File: src/rtl/io_intc.sv
// io_intc: NUM_CH edge-detected, maskable request channels with fixed priority (channel 0 highest),
// a vectored request/ack/done handshake to ControlBlock. Define IO_INTC_SYNC_EN to add a 2-flop irq_in synchronizer.
module io_intc #(
    parameter int                NUM_CH     = 4,
    parameter int                ADDR_W     = 13,
    parameter logic [ADDR_W-1:0] VEC_BASE   = 13'h1000,
    parameter int                VEC_STRIDE = 4
) (
    input  logic              clk,
    input  logic              rst,
    input  logic [NUM_CH-1:0] irq_in,
    input  logic              en_wr,
    input  logic [NUM_CH-1:0] en_data,
    input  logic              gie_set,
    input  logic              gie_clr,
    input  logic [NUM_CH-1:0] pend_clr,
    input  logic              int_ack,
    input  logic              int_done,
    output logic              int_req,
    output logic [3:0]        int_id,
    output logic [ADDR_W-1:0] int_vec,
    output logic [NUM_CH-1:0] pending,
    output logic [NUM_CH-1:0] en_mask,
    output logic              glob_ie,
    output logic              in_service
);

    typedef enum logic [1:0] {IDLE, REQ, SERVICE} state_t;

    state_t              state_reg;
    logic [NUM_CH-1:0]   irq_det;
    logic [NUM_CH-1:0]   irq_prev_reg;
    logic [NUM_CH-1:0]   irq_edge;
    logic [NUM_CH-1:0]   pending_reg;
    logic [NUM_CH-1:0]   pending_next;
    logic [NUM_CH-1:0]   en_mask_reg;
    logic [NUM_CH-1:0]   lat_sel;
    logic [NUM_CH-1:0]   elig;
    logic                glob_ie_reg;
    logic                int_req_reg;
    logic                in_service_reg;
    logic [3:0]          int_id_reg;
    logic [ADDR_W-1:0]   int_vec_reg;
    logic [3:0]          win_id;
    logic [ADDR_W-1:0]   win_vec;
    logic                ack_take;
    logic                lat_live;

`ifdef IO_INTC_SYNC_EN
    logic [NUM_CH-1:0] sync1_reg;
    logic [NUM_CH-1:0] sync2_reg;

    always_ff @(posedge clk) begin
        if (rst) begin
            sync1_reg <= '0;
            sync2_reg <= '0;
        end else begin
            sync1_reg <= irq_in;
            sync2_reg <= sync1_reg;
        end
    end

    assign irq_det = sync2_reg;
`else
    assign irq_det = irq_in;
`endif

    assign irq_edge = irq_det & ~irq_prev_reg;
    assign ack_take = (state_reg == REQ) && int_ack;
    assign elig     = pending_reg & en_mask_reg;

    // A fresh edge beats any clear landing on the same bit in the same cycle.
    generate
        for (genvar gi = 0; gi < NUM_CH; gi++) begin : g_ch
            assign lat_sel[gi]      = (int_id_reg == 4'(gi));
            assign pending_next[gi] = irq_edge[gi] |
                                      (pending_reg[gi] & ~pend_clr[gi] & ~(ack_take & lat_sel[gi]));
        end
    endgenerate

    assign lat_live = |(elig & lat_sel);

    always_comb begin
        win_id = '0;
        for (int i = NUM_CH - 1; i >= 0; i--) begin
            if (elig[i]) win_id = 4'(i);
        end
    end

    assign win_vec = VEC_BASE + ADDR_W'(win_id) * ADDR_W'(VEC_STRIDE);

    always_ff @(posedge clk) begin
        if (rst) begin
            state_reg      <= IDLE;
            irq_prev_reg   <= '0;
            pending_reg    <= '0;
            en_mask_reg    <= '0;
            glob_ie_reg    <= 1'b0;
            int_req_reg    <= 1'b0;
            in_service_reg <= 1'b0;
            int_id_reg     <= '0;
            int_vec_reg    <= '0;
        end else begin
            irq_prev_reg <= irq_det;
            pending_reg  <= pending_next;
            if (en_wr) en_mask_reg <= en_data;
            if (gie_clr)      glob_ie_reg <= 1'b0;
            else if (gie_set) glob_ie_reg <= 1'b1;

            case (state_reg)
                IDLE: begin
                    if (glob_ie_reg && (|elig)) begin
                        int_id_reg  <= win_id;
                        int_vec_reg <= win_vec;
                        int_req_reg <= 1'b1;
                        state_reg   <= REQ;
                    end
                end
                REQ: begin
                    // Ack outranks a concurrent gie_clr; otherwise losing enable or the bit withdraws.
                    if (int_ack) begin
                        glob_ie_reg    <= 1'b0;
                        int_req_reg    <= 1'b0;
                        in_service_reg <= 1'b1;
                        state_reg      <= SERVICE;
                    end else if (!glob_ie_reg || gie_clr || !lat_live) begin
                        int_req_reg <= 1'b0;
                        state_reg   <= IDLE;
                    end
                end
                SERVICE: begin
                    if (int_done) begin
                        glob_ie_reg    <= ~gie_clr;
                        in_service_reg <= 1'b0;
                        state_reg      <= IDLE;
                    end
                end
                default: state_reg <= IDLE;
            endcase
        end
    end

    assign int_req    = int_req_reg;
    assign int_id     = int_id_reg;
    assign int_vec    = int_vec_reg;
    assign pending    = pending_reg;
    assign en_mask    = en_mask_reg;
    assign glob_ie    = glob_ie_reg;
    assign in_service = in_service_reg;

endmodule

File: config.mk
export PLATFORM = asap7
export DESIGN_NAME = io_intc
export DESIGN_NICKNAME = d
export VERILOG_FILES = /design/src/rtl/io_intc.sv
export SDC_FILE = /design/constraint.sdc
export NUM_CORES = 1
export LEC_CHECK = 0
export BUFFER_PORTS_ARGS = -buffer_cell BUFx2_ASAP7_75t_R
export CAP_MARGIN = 0
export CORE_MARGIN = 2
export CORE_UTILIZATION = 52
export CORNER = BC
export CTS_CLUSTER_SIZE = 10
export DETAILED_ROUTE_END_ITERATION = 10
export PLACE_DENSITY_LB_ADDON = 0.1
export SETUP_SLACK_MARGIN = 15.0
export SYNTH_ARGS = -nofsm -noshare
export SYNTH_HDL_FRONTEND = slang
export SYNTH_SLANG_ARGS = --single-unit
File: constraint.sdc
# times in ps, capacitances in fF
create_clock -name clk -period 210 [get_ports clk]
set_input_delay 52.5 -clock clk [delete_from_list [all_inputs] [get_ports clk]]
set_output_delay 52.5 -clock clk [all_outputs]
set_load 5 [all_outputs]
==> results of run 1 <==
-- kinds of logic (layout without fill, tap and decap cells) --
kind of cell,count (synthesis),after routing
AO/OA/AOI/OAI,28,28
buffers and inverters,39,60
flip-flops,20,20
other,1,12
AND/OR/NAND/NOR,34,34
-- power groups by stage --
stage | combinational, mW | clock (mW) | sequential [mW]
floorplan | 0.0479 | 0 | 0.160
global placement | 0.0582 | 0 | 0.161
detailed placement | 0.0589 | 0 | 0.161
CTS | 0.0590 | 0.0761 | 0.155
global route | 0.0615 | 0.0803 | 0.156
finish | 0.0588 | 0.0761 | 0.155
-- cells in the mapped netlist (3+ instances only) --
cell	count	share of area
DFFHQNx1	20	0.40
INVx1	20	0.060
BUFx2	16	0.080
OR3x1	11	0.066
NAND2x1	7	0.042
OA211x2	6	0.048
AND2x2	5	0.030
AO32x1	5	0.040
NOR2x1	5	0.030
AO21x1	4	0.024
AOI21x1	4	0.032
OA21x2	3	0.021
-- worst reg2reg max path, stage delays in order (launching register included) --
cell,delay [ps]
DFFHQNx1,55
OR3x1,25
OA211x2,25
OR4x1,33
AOI211x1,12
-- metrics by stage --
stage,total power [mW],std cells,cell area [µm²]
final,0.2903,190,17.64
after global routing,0.2977,190,17.64
after global placement,0.2189,186,17.31
after detailed placement,0.2197,186,17.31
after floorplan,0.2076,133,15.03
after CTS,0.2905,190,17.64
-- metal layers --
metal	wire length (µm)	global-route usage	vias to the layer above
M5	27	0.02574	0
M6	0	0	0
M2	105	0.08172	534
M7	0	0	-
M4	38	0.02728	33
M1	-	-	444
M3	153	0.09234	92
-- cell type report --
class                      instances  area share
inverter                          22     0.05620
tie                               12     0.02975
multi-input combinational         62      0.3645
clock buffer                       4     0.01901
timing repair buffer              34      0.1405
tap                               36     0.05950
sequential                        20      0.3306
-- cell usage in the layout, fill, tap and decap left out, drive strengths merged --
cell type  synthesis  final
AND2               5      5
AOI21              4      4
AOI211             2      2
OA22               2      2
AO21               4      4
OAI22              1      1
BUF               17     38
AO32               5      5
AND3               2      2
TIELO              1     12
DFFHQN            20     20
OR3               11     11
NAND2              7      7
OA211              6      6
NOR2               5      5
INV               22     22
OR4                2      2
OR2                2      2
AO211              1      1
OA21               3      3
-- worst min-delay path by stage --
stage	end	from
after floorplan	pending[3]$_SDFF_PP0_	irq_prev_reg[3]$_SDFF_PP0_
after global placement	pending[3]$_SDFF_PP0_	irq_prev_reg[3]$_SDFF_PP0_
after detailed placement	pending[3]$_SDFF_PP0_	irq_prev_reg[3]$_SDFF_PP0_
after CTS	irq_prev_reg[2]$_SDFF_PP0_	irq_in[2]
after global routing	irq_prev_reg[2]$_SDFF_PP0_	irq_in[2]
final	irq_prev_reg[2]$_SDFF_PP0_	irq_in[2]
==> results.ini, run 1 <==
[critical_path]
r2r-start=int_vec[2]$_SDFFE_PP0P_
cp_max_fo=6
timing.rr.end=int_req$_SDFFE_PP0P_
required_ps=158
critical_path_class=reg -> out
start_kind=flop
critical_path.startpoint=glob_ie$_SDFF_PP0_
slowest_stage=DFFHQNx1
cp_top_family=flip-flops
path_cells=INVx1, BUFx2
crit_path_end=glob_ie
critPathCaptureType=primary output
path_buf_inv=2
reg2reg_depth=4
worst-path-stages=2
critical_path_arrival_ps=133
cpPeakStageDelay_ps=53
rrSetupSlack_ps=49

[final_layout]
num-nets-final=174
layout-area-overhead-vs-synth_pct=21.24
fill_cells=142
final_util=0.7002
multiInputGateArea_um2=6.430
antenna_cells=0
drive_gt1_frac=0.3831
register_area_um2=5.832

[detailed_routing]
routed_wl_um=325
vias_per_cell=5.805
wire_per_inst_um=1.711
first_pass_iters=2
drtIter0Drc=12
num_vias=1103
postRouteAntennaNets=0
drc=0

[placement]
place.detailed.hpwl_um=283.9
port_buffers=34
gp_congestion=0.4990
place_ws_ps=38.60

[logic_synthesis]
synth-compound-area-share=0.2355
ys_ff_latch=20
netlist_instances=122
ys.flop_type=DFFHQNx1
ys_types=22
synth_comb_area_leader=compound AO/OA/AOI/OAI gates
synth_simple_gate_area_frac=0.2064
synth_async_sr_flop_share=0
synth.avg_cell_area_um2=0.1193
synth-xor-area-share=0
syn_area_um2=14.55
ys_seq_area_frac=0.4008
synth_fa_ha_area_frac=0
ys.warnings.count=1

[grt]
grt_use_total=0.04634
grt_max_degree=12
grt_pass1_vias=1109
grt_pass1_wl_um=520
grt_overflow=0

[clock_network]
cts_buffers=3
clockBufferDepth=2
cts-root-buf=BUFx2
cts_resized=0
clkSinkCount=20
hold_buffers=0
insertion_delay_ps=34
cts_setup_buffers=0
cts.clk_slew.worst_paths_ps=26
tritoncts=done
htreeDepth=1

[power]
power.clock.fraction=0.262
switching_power_uw=87.57
ir_drop_v=0.006417
p_leak_nw=9.791
switching_share=0.3016
combPwrFrac=0.203
p_per_area_mw_per_mm2=16460
p_seq_frac=0.535
intPower_uw=202.7

[min_path]
hold_path.class=in -> reg
holdPathStages=2

[floorplanning]
fp.dieArea_um2=86.29
initial_core_util=0.5776
die_y_um=9.289
rows=18
io_pins=47
die_x_um=9.289
coreArea_um2=25.19

[timing]
fin_crit_ps=185.4
relSlewSlack=0.8402
tns_ps=0
tightest_slew_ps=51.15
clock_skew_ps=2.269
worst_slack_ps=24.61
max_freq_mhz=5394
finalSetupViolCount=0
finalHoldViolCount=0
fin_hold_ws_ps=28.61
rsz0062_at_grt=no
fin_crit_sh=0.8828
slew_violations=0

[job]
maxCapViolCount=0

[status]
status=completed

(Power assumes the default switching activity.)
==> run 2, diff against run 1 <==
--- a/config.mk
+++ b/config.mk
@@ -7,7 +7,6 @@
 export LEC_CHECK = 0
 export BUFFER_PORTS_ARGS = -buffer_cell BUFx2_ASAP7_75t_R
 export CAP_MARGIN = 0
-export CORE_MARGIN = 2
 export CORE_UTILIZATION = 52
 export CORNER = BC
 export CTS_CLUSTER_SIZE = 10
==> run 2 against run 1 <==
  * Critical path depth did not move
  * Non-clock buffer count did not move
  * First-iteration DRC count is 92% higher
  * Combinational power hardly changed
  * Sequential share of layout area hardly changed
  * Power fell by 2.2%
  * Core utilization is 4.3 points lower
  * Clock power shrank 7.9%
  * Largest power group unchanged
==> results.ini, run 2 (synthesized netlist as in run 1, its figures left out) <==
[final_layout]
drive_gt1_frac=0.3831
antenna_cells=0
register_area_um2=5.832
multiInputGateArea_um2=6.430
fill_cells=174
layout_common_cells=37 x BUFx2, 20 x INVx1, 20 x DFFHQNx1
layout_commonest_cell=BUFx2
num-nets-final=174
final_cell_count_no_fill=192
layout-area-overhead-vs-synth_pct=21.34

[critical_path]
required_ps=158
cp_max_fo=6
critPathCaptureType=primary output
critical_path_class=reg -> out
start_kind=flop
critical_path_arrival_ps=133

[clock_network]
clockBufferDepth=2
cts_buffers=3
tritoncts=done
cts.clk_slew.worst_paths_ps=28
htreeDepth=1
cts-root-buf=BUFx2
insertion_delay_ps=35
hold_buffers=0
clkSinkCount=20
cts_resized=0
cts_setup_buffers=0

[placement]
place.detailed.hpwl_um=228.8
dp.cells=188
port_buffers=34
gp_congestion=0.4985
place_ws_ps=37.95

[floorplanning]
io_pins=47
coreArea_um2=26.87
initial_core_util=0.5415
rows=19
fp.dieArea_um2=53.13
die_x_um=7.289
die_y_um=7.289

[timing]
fin_hold_ws_ps=28.03
slew_violations=0
tightest_slew_ps=51.69
relSlewSlack=0.8385
worst_slack_ps=24.12
clock_skew_ps=3.089
rsz0062_at_grt=no
fin_crit_ps=185.9
tns_ps=0
max_freq_mhz=5380
finalSetupViolCount=0
fin_crit_sh=0.8851
finalHoldViolCount=0

[detailed_routing]
drtIter0Drc=23
first_pass_iters=2
wire_per_inst_um=1.417
wl_m3_um=120
num_vias=1090
wl_m2_um=96
drc=0
m4_length_um=34
vias_per_cell=5.677
postRouteAntennaNets=0
routed_wl_um=272

[status]
status=completed

[grt]
grt_pass1_wl_um=449
grt_use_total=0.06722
grt_overflow=0
grt_pass1_vias=1130
grt_max_degree=13

[min_path]
hold_path.class=in -> reg

[power]
p_per_area_mw_per_mm2=16080
p_leak_nw=9.752
ir_drop_v=0.008619

[job]
maxCapViolCount=0

==> run 2: final cells by class <==
class / count / share of cell area
tie cells: 12 / 0.02973
repair buffers: 34 / 0.1404
clock inverters: 1 / 0.004129
multi-input cells: 62 / 0.3642
flip-flops and latches: 20 / 0.3303
clock buffers: 3 / 0.01239
well taps: 38 / 0.06276
inverters: 22 / 0.05615
==> run 2: worst max-delay path, stage by stage, from the launching register on <==
cell	delay (ps)
DFFHQNx1	53
INVx1	22
BUFx2	24
==> run 2: metal layers <==
metal / track usage / part of all wire / up-vias
M7: 0 / 0 / -
M6: 0 / 0 / 0
M5: 0.03488 / 0.077 / 0
M4: 0.03656 / 0.13 / 32
M3: 0.1295 / 0.44 / 80
M2: 0.1314 / 0.35 / 534
M1: - / - / 444
==> run 2: path summary, 6_finish.rpt <==
kind / slack [ps] / startpoint / cells past startpoint / end
max: 24 / glob_ie$_SDFF_PP0_ / 2 / glob_ie
min reg2reg: 33 / irq_prev_reg[3]$_SDFF_PP0_ / 1 / pending[3]$_SDFF_PP0_
max reg2reg: 48 / int_vec[2]$_SDFFE_PP0P_ / 4 / int_req$_SDFFE_PP0P_
min: 28 / irq_in[0] / 2 / irq_prev_reg[0]$_SDFF_PP0_
==> run 2: power breakdown <==
| part | switching (mW) | leakage, nW | internal (mW) | total, mW |
|---|---|---|---|---|
| clock network | 0.0479 | 0.179 | 0.0222 | 0.0701 |
| logic | 0.0364 | 6.34 | 0.0221 | 0.0585 |
| registers | 0.00551 | 3.23 | 0.150 | 0.155 |
==> run 2: per-stage QoR <==
stage / utilization / power [mW] / area (µm²)
floorplan: - / 0.2076 / 15.03
global placement: 0.6462 / 0.2186 / 17.36
detailed placement: 0.6462 / 0.2192 / 17.36
CTS: 0.6571 / 0.2839 / 17.66
global route: 0.6571 / 0.2919 / 17.66
finish: 0.6571 / 0.2838 / 17.66
==> run 3, diff against run 2 <==
--- a/config.mk
+++ b/config.mk
@@ -7,11 +7,13 @@
 export LEC_CHECK = 0
 export BUFFER_PORTS_ARGS = -buffer_cell BUFx2_ASAP7_75t_R
 export CAP_MARGIN = 0
-export CORE_UTILIZATION = 52
+export CELL_PAD_IN_SITES_DETAIL_PLACEMENT = 1
+export CELL_PAD_IN_SITES_GLOBAL_PLACEMENT = 1
+export CORE_UTILIZATION = 39
 export CORNER = BC
 export CTS_CLUSTER_SIZE = 10
 export DETAILED_ROUTE_END_ITERATION = 10
-export PLACE_DENSITY_LB_ADDON = 0.1
+export PLACE_DENSITY = 0.83
 export SETUP_SLACK_MARGIN = 15.0
 export SYNTH_ARGS = -nofsm -noshare
 export SYNTH_HDL_FRONTEND = slang
==> run 3 against run 2 <==
  * Design area grew 0.58%
  * Via count fell by 1.3%
  * Cell count increased by 2.6%
  * Clock skew shrank 0.69 ps
  * First-iteration DRC count grew 74%
  * Fmax is 1.6% higher
==> results.ini, run 3 (synthesized netlist as in run 1, its figures left out) <==
[status]
status=completed

[critical_path]
critical_path.startpoint=glob_ie$_SDFF_PP0_
crit_path_end=glob_ie
reg2reg_depth=4
critical_path_class=reg -> out
cp_max_fo=6
rrSetupSlack_ps=49
timing.rr.end=int_req$_SDFFE_PP0P_
critical_path_arrival_ps=131
start_kind=flop
required_ps=158
critPathCaptureType=primary output
r2r-start=int_vec[2]$_SDFFE_PP0P_

[power]
p_leak_nw=9.704
p_per_area_mw_per_mm2=15530
ir_drop_v=0.003860

[timing]
relSlewSlack=0.8432
fin_crit_sh=0.8716
worst_slack_ps=26.97
tightest_slew_ps=50.16
finalSetupViolCount=0
tns_ps=0
clock_skew_ps=2.400
max_freq_mhz=5464
slew_violations=0
fin_crit_ps=183.0
rsz0062_at_grt=no
finalHoldViolCount=0

[job]
maxCapViolCount=0

[detailed_routing]
routed_wl_um=297
postRouteAntennaNets=0
drc=0
wire_per_inst_um=1.508
num_vias=1076
vias_per_cell=5.462
first_pass_iters=2
drtIter0Drc=40

[final_layout]
layout_common_cells=37 x BUFx2, 20 x INVx1, 20 x DFFHQNx1
fill_cells=275
layout-area-overhead-vs-synth_pct=22.04
drive_gt1_frac=0.3791
multiInputGateArea_um2=6.430
layout_commonest_cell=BUFx2
num-nets-final=174
register_area_um2=5.832
antenna_cells=0

[floorplanning]
coreArea_um2=35.93
die_y_um=8.108
die_x_um=8.108
rows=22
io_pins=47
fp.dieArea_um2=65.74
initial_core_util=0.4050

[clock_network]
cts.clk_slew.worst_paths_ps=24
clockBufferDepth=2
cts_resized=0
cts-root-buf=BUFx2
cts_buffers=3
tritoncts=done
htreeDepth=1
hold_buffers=0
clkSinkCount=20
insertion_delay_ps=33
cts_setup_buffers=0

[min_path]
holdPathStages=2
hold_path.class=in -> reg

[placement]
place_ws_ps=37.00
place.detailed.hpwl_um=250.8
gp_congestion=0.5002
port_buffers=34

[grt]
grt_overflow=0
grt_pass1_wl_um=505
grt_use_total=0.05942
grt_pass1_vias=1161
grt_max_degree=12

==> run 3: cell type report <==
type / count / share of cell area
Timing Repair Buffer: 34 / 0.1396
Clock buffer: 3 / 0.01232
Tap cell: 44 / 0.07225
Multi-Input combinational cell: 62 / 0.3621
Inverter: 22 / 0.05583
Tie cell: 12 / 0.02956
Sequential cell: 20 / 0.3284
==> run 3: routing by layer <==
metal | routed length [µm] | up-vias | GRT usage
M7 | 0 | - | 0
M6 | 0 | 0 | 0
M5 | 19 | 0 | 0.02556
M4 | 28 | 25 | 0.02996
M3 | 134 | 60 | 0.1125
M2 | 115 | 548 | 0.1249
M1 | - | 443 | -
==> run 3: through the flow <==
stage                     std cells    util  hold slack (ps)  total power, mW  area, µm²
after detailed placement        194  0.4882            35.85           0.2196      17.54
after CTS                       197  0.4943            29.64           0.2776      17.76
after global routing            197  0.4943            27.51           0.2852      17.76
after floorplan                 133       -            34.23           0.2076      15.03
after global placement          194  0.4882            35.12           0.2188      17.54
final                           197  0.4943            29.79           0.2758      17.76
==> run 3: worst min path at each step <==
stage	startpoint	endpoint	slack [ps]
global placement	irq_prev_reg[3]$_SDFF_PP0_	pending[3]$_SDFF_PP0_	35
global route	irq_in[1]	irq_prev_reg[1]$_SDFF_PP0_	28
CTS	irq_in[1]	irq_prev_reg[1]$_SDFF_PP0_	30
finish	irq_in[1]	irq_prev_reg[1]$_SDFF_PP0_	30
detailed placement	irq_prev_reg[3]$_SDFF_PP0_	pending[3]$_SDFF_PP0_	36
floorplan	irq_prev_reg[3]$_SDFF_PP0_	pending[3]$_SDFF_PP0_	34
==> run 3: report_power, final <==
group / switching [mW] / internal, mW / total (mW)
clock network: 0.0422 / 0.0196 / 0.0618
logic: 0.0365 / 0.0221 / 0.0587
registers: 0.00565 / 0.150 / 0.155
total: 0.0844 / 0.191 / 0.276
==> run 3: worst max-delay path, cell delays in order, from the launching register on <==
cell and delay, ps:
DFFHQNx1 52, INVx1 21, BUFx2 24
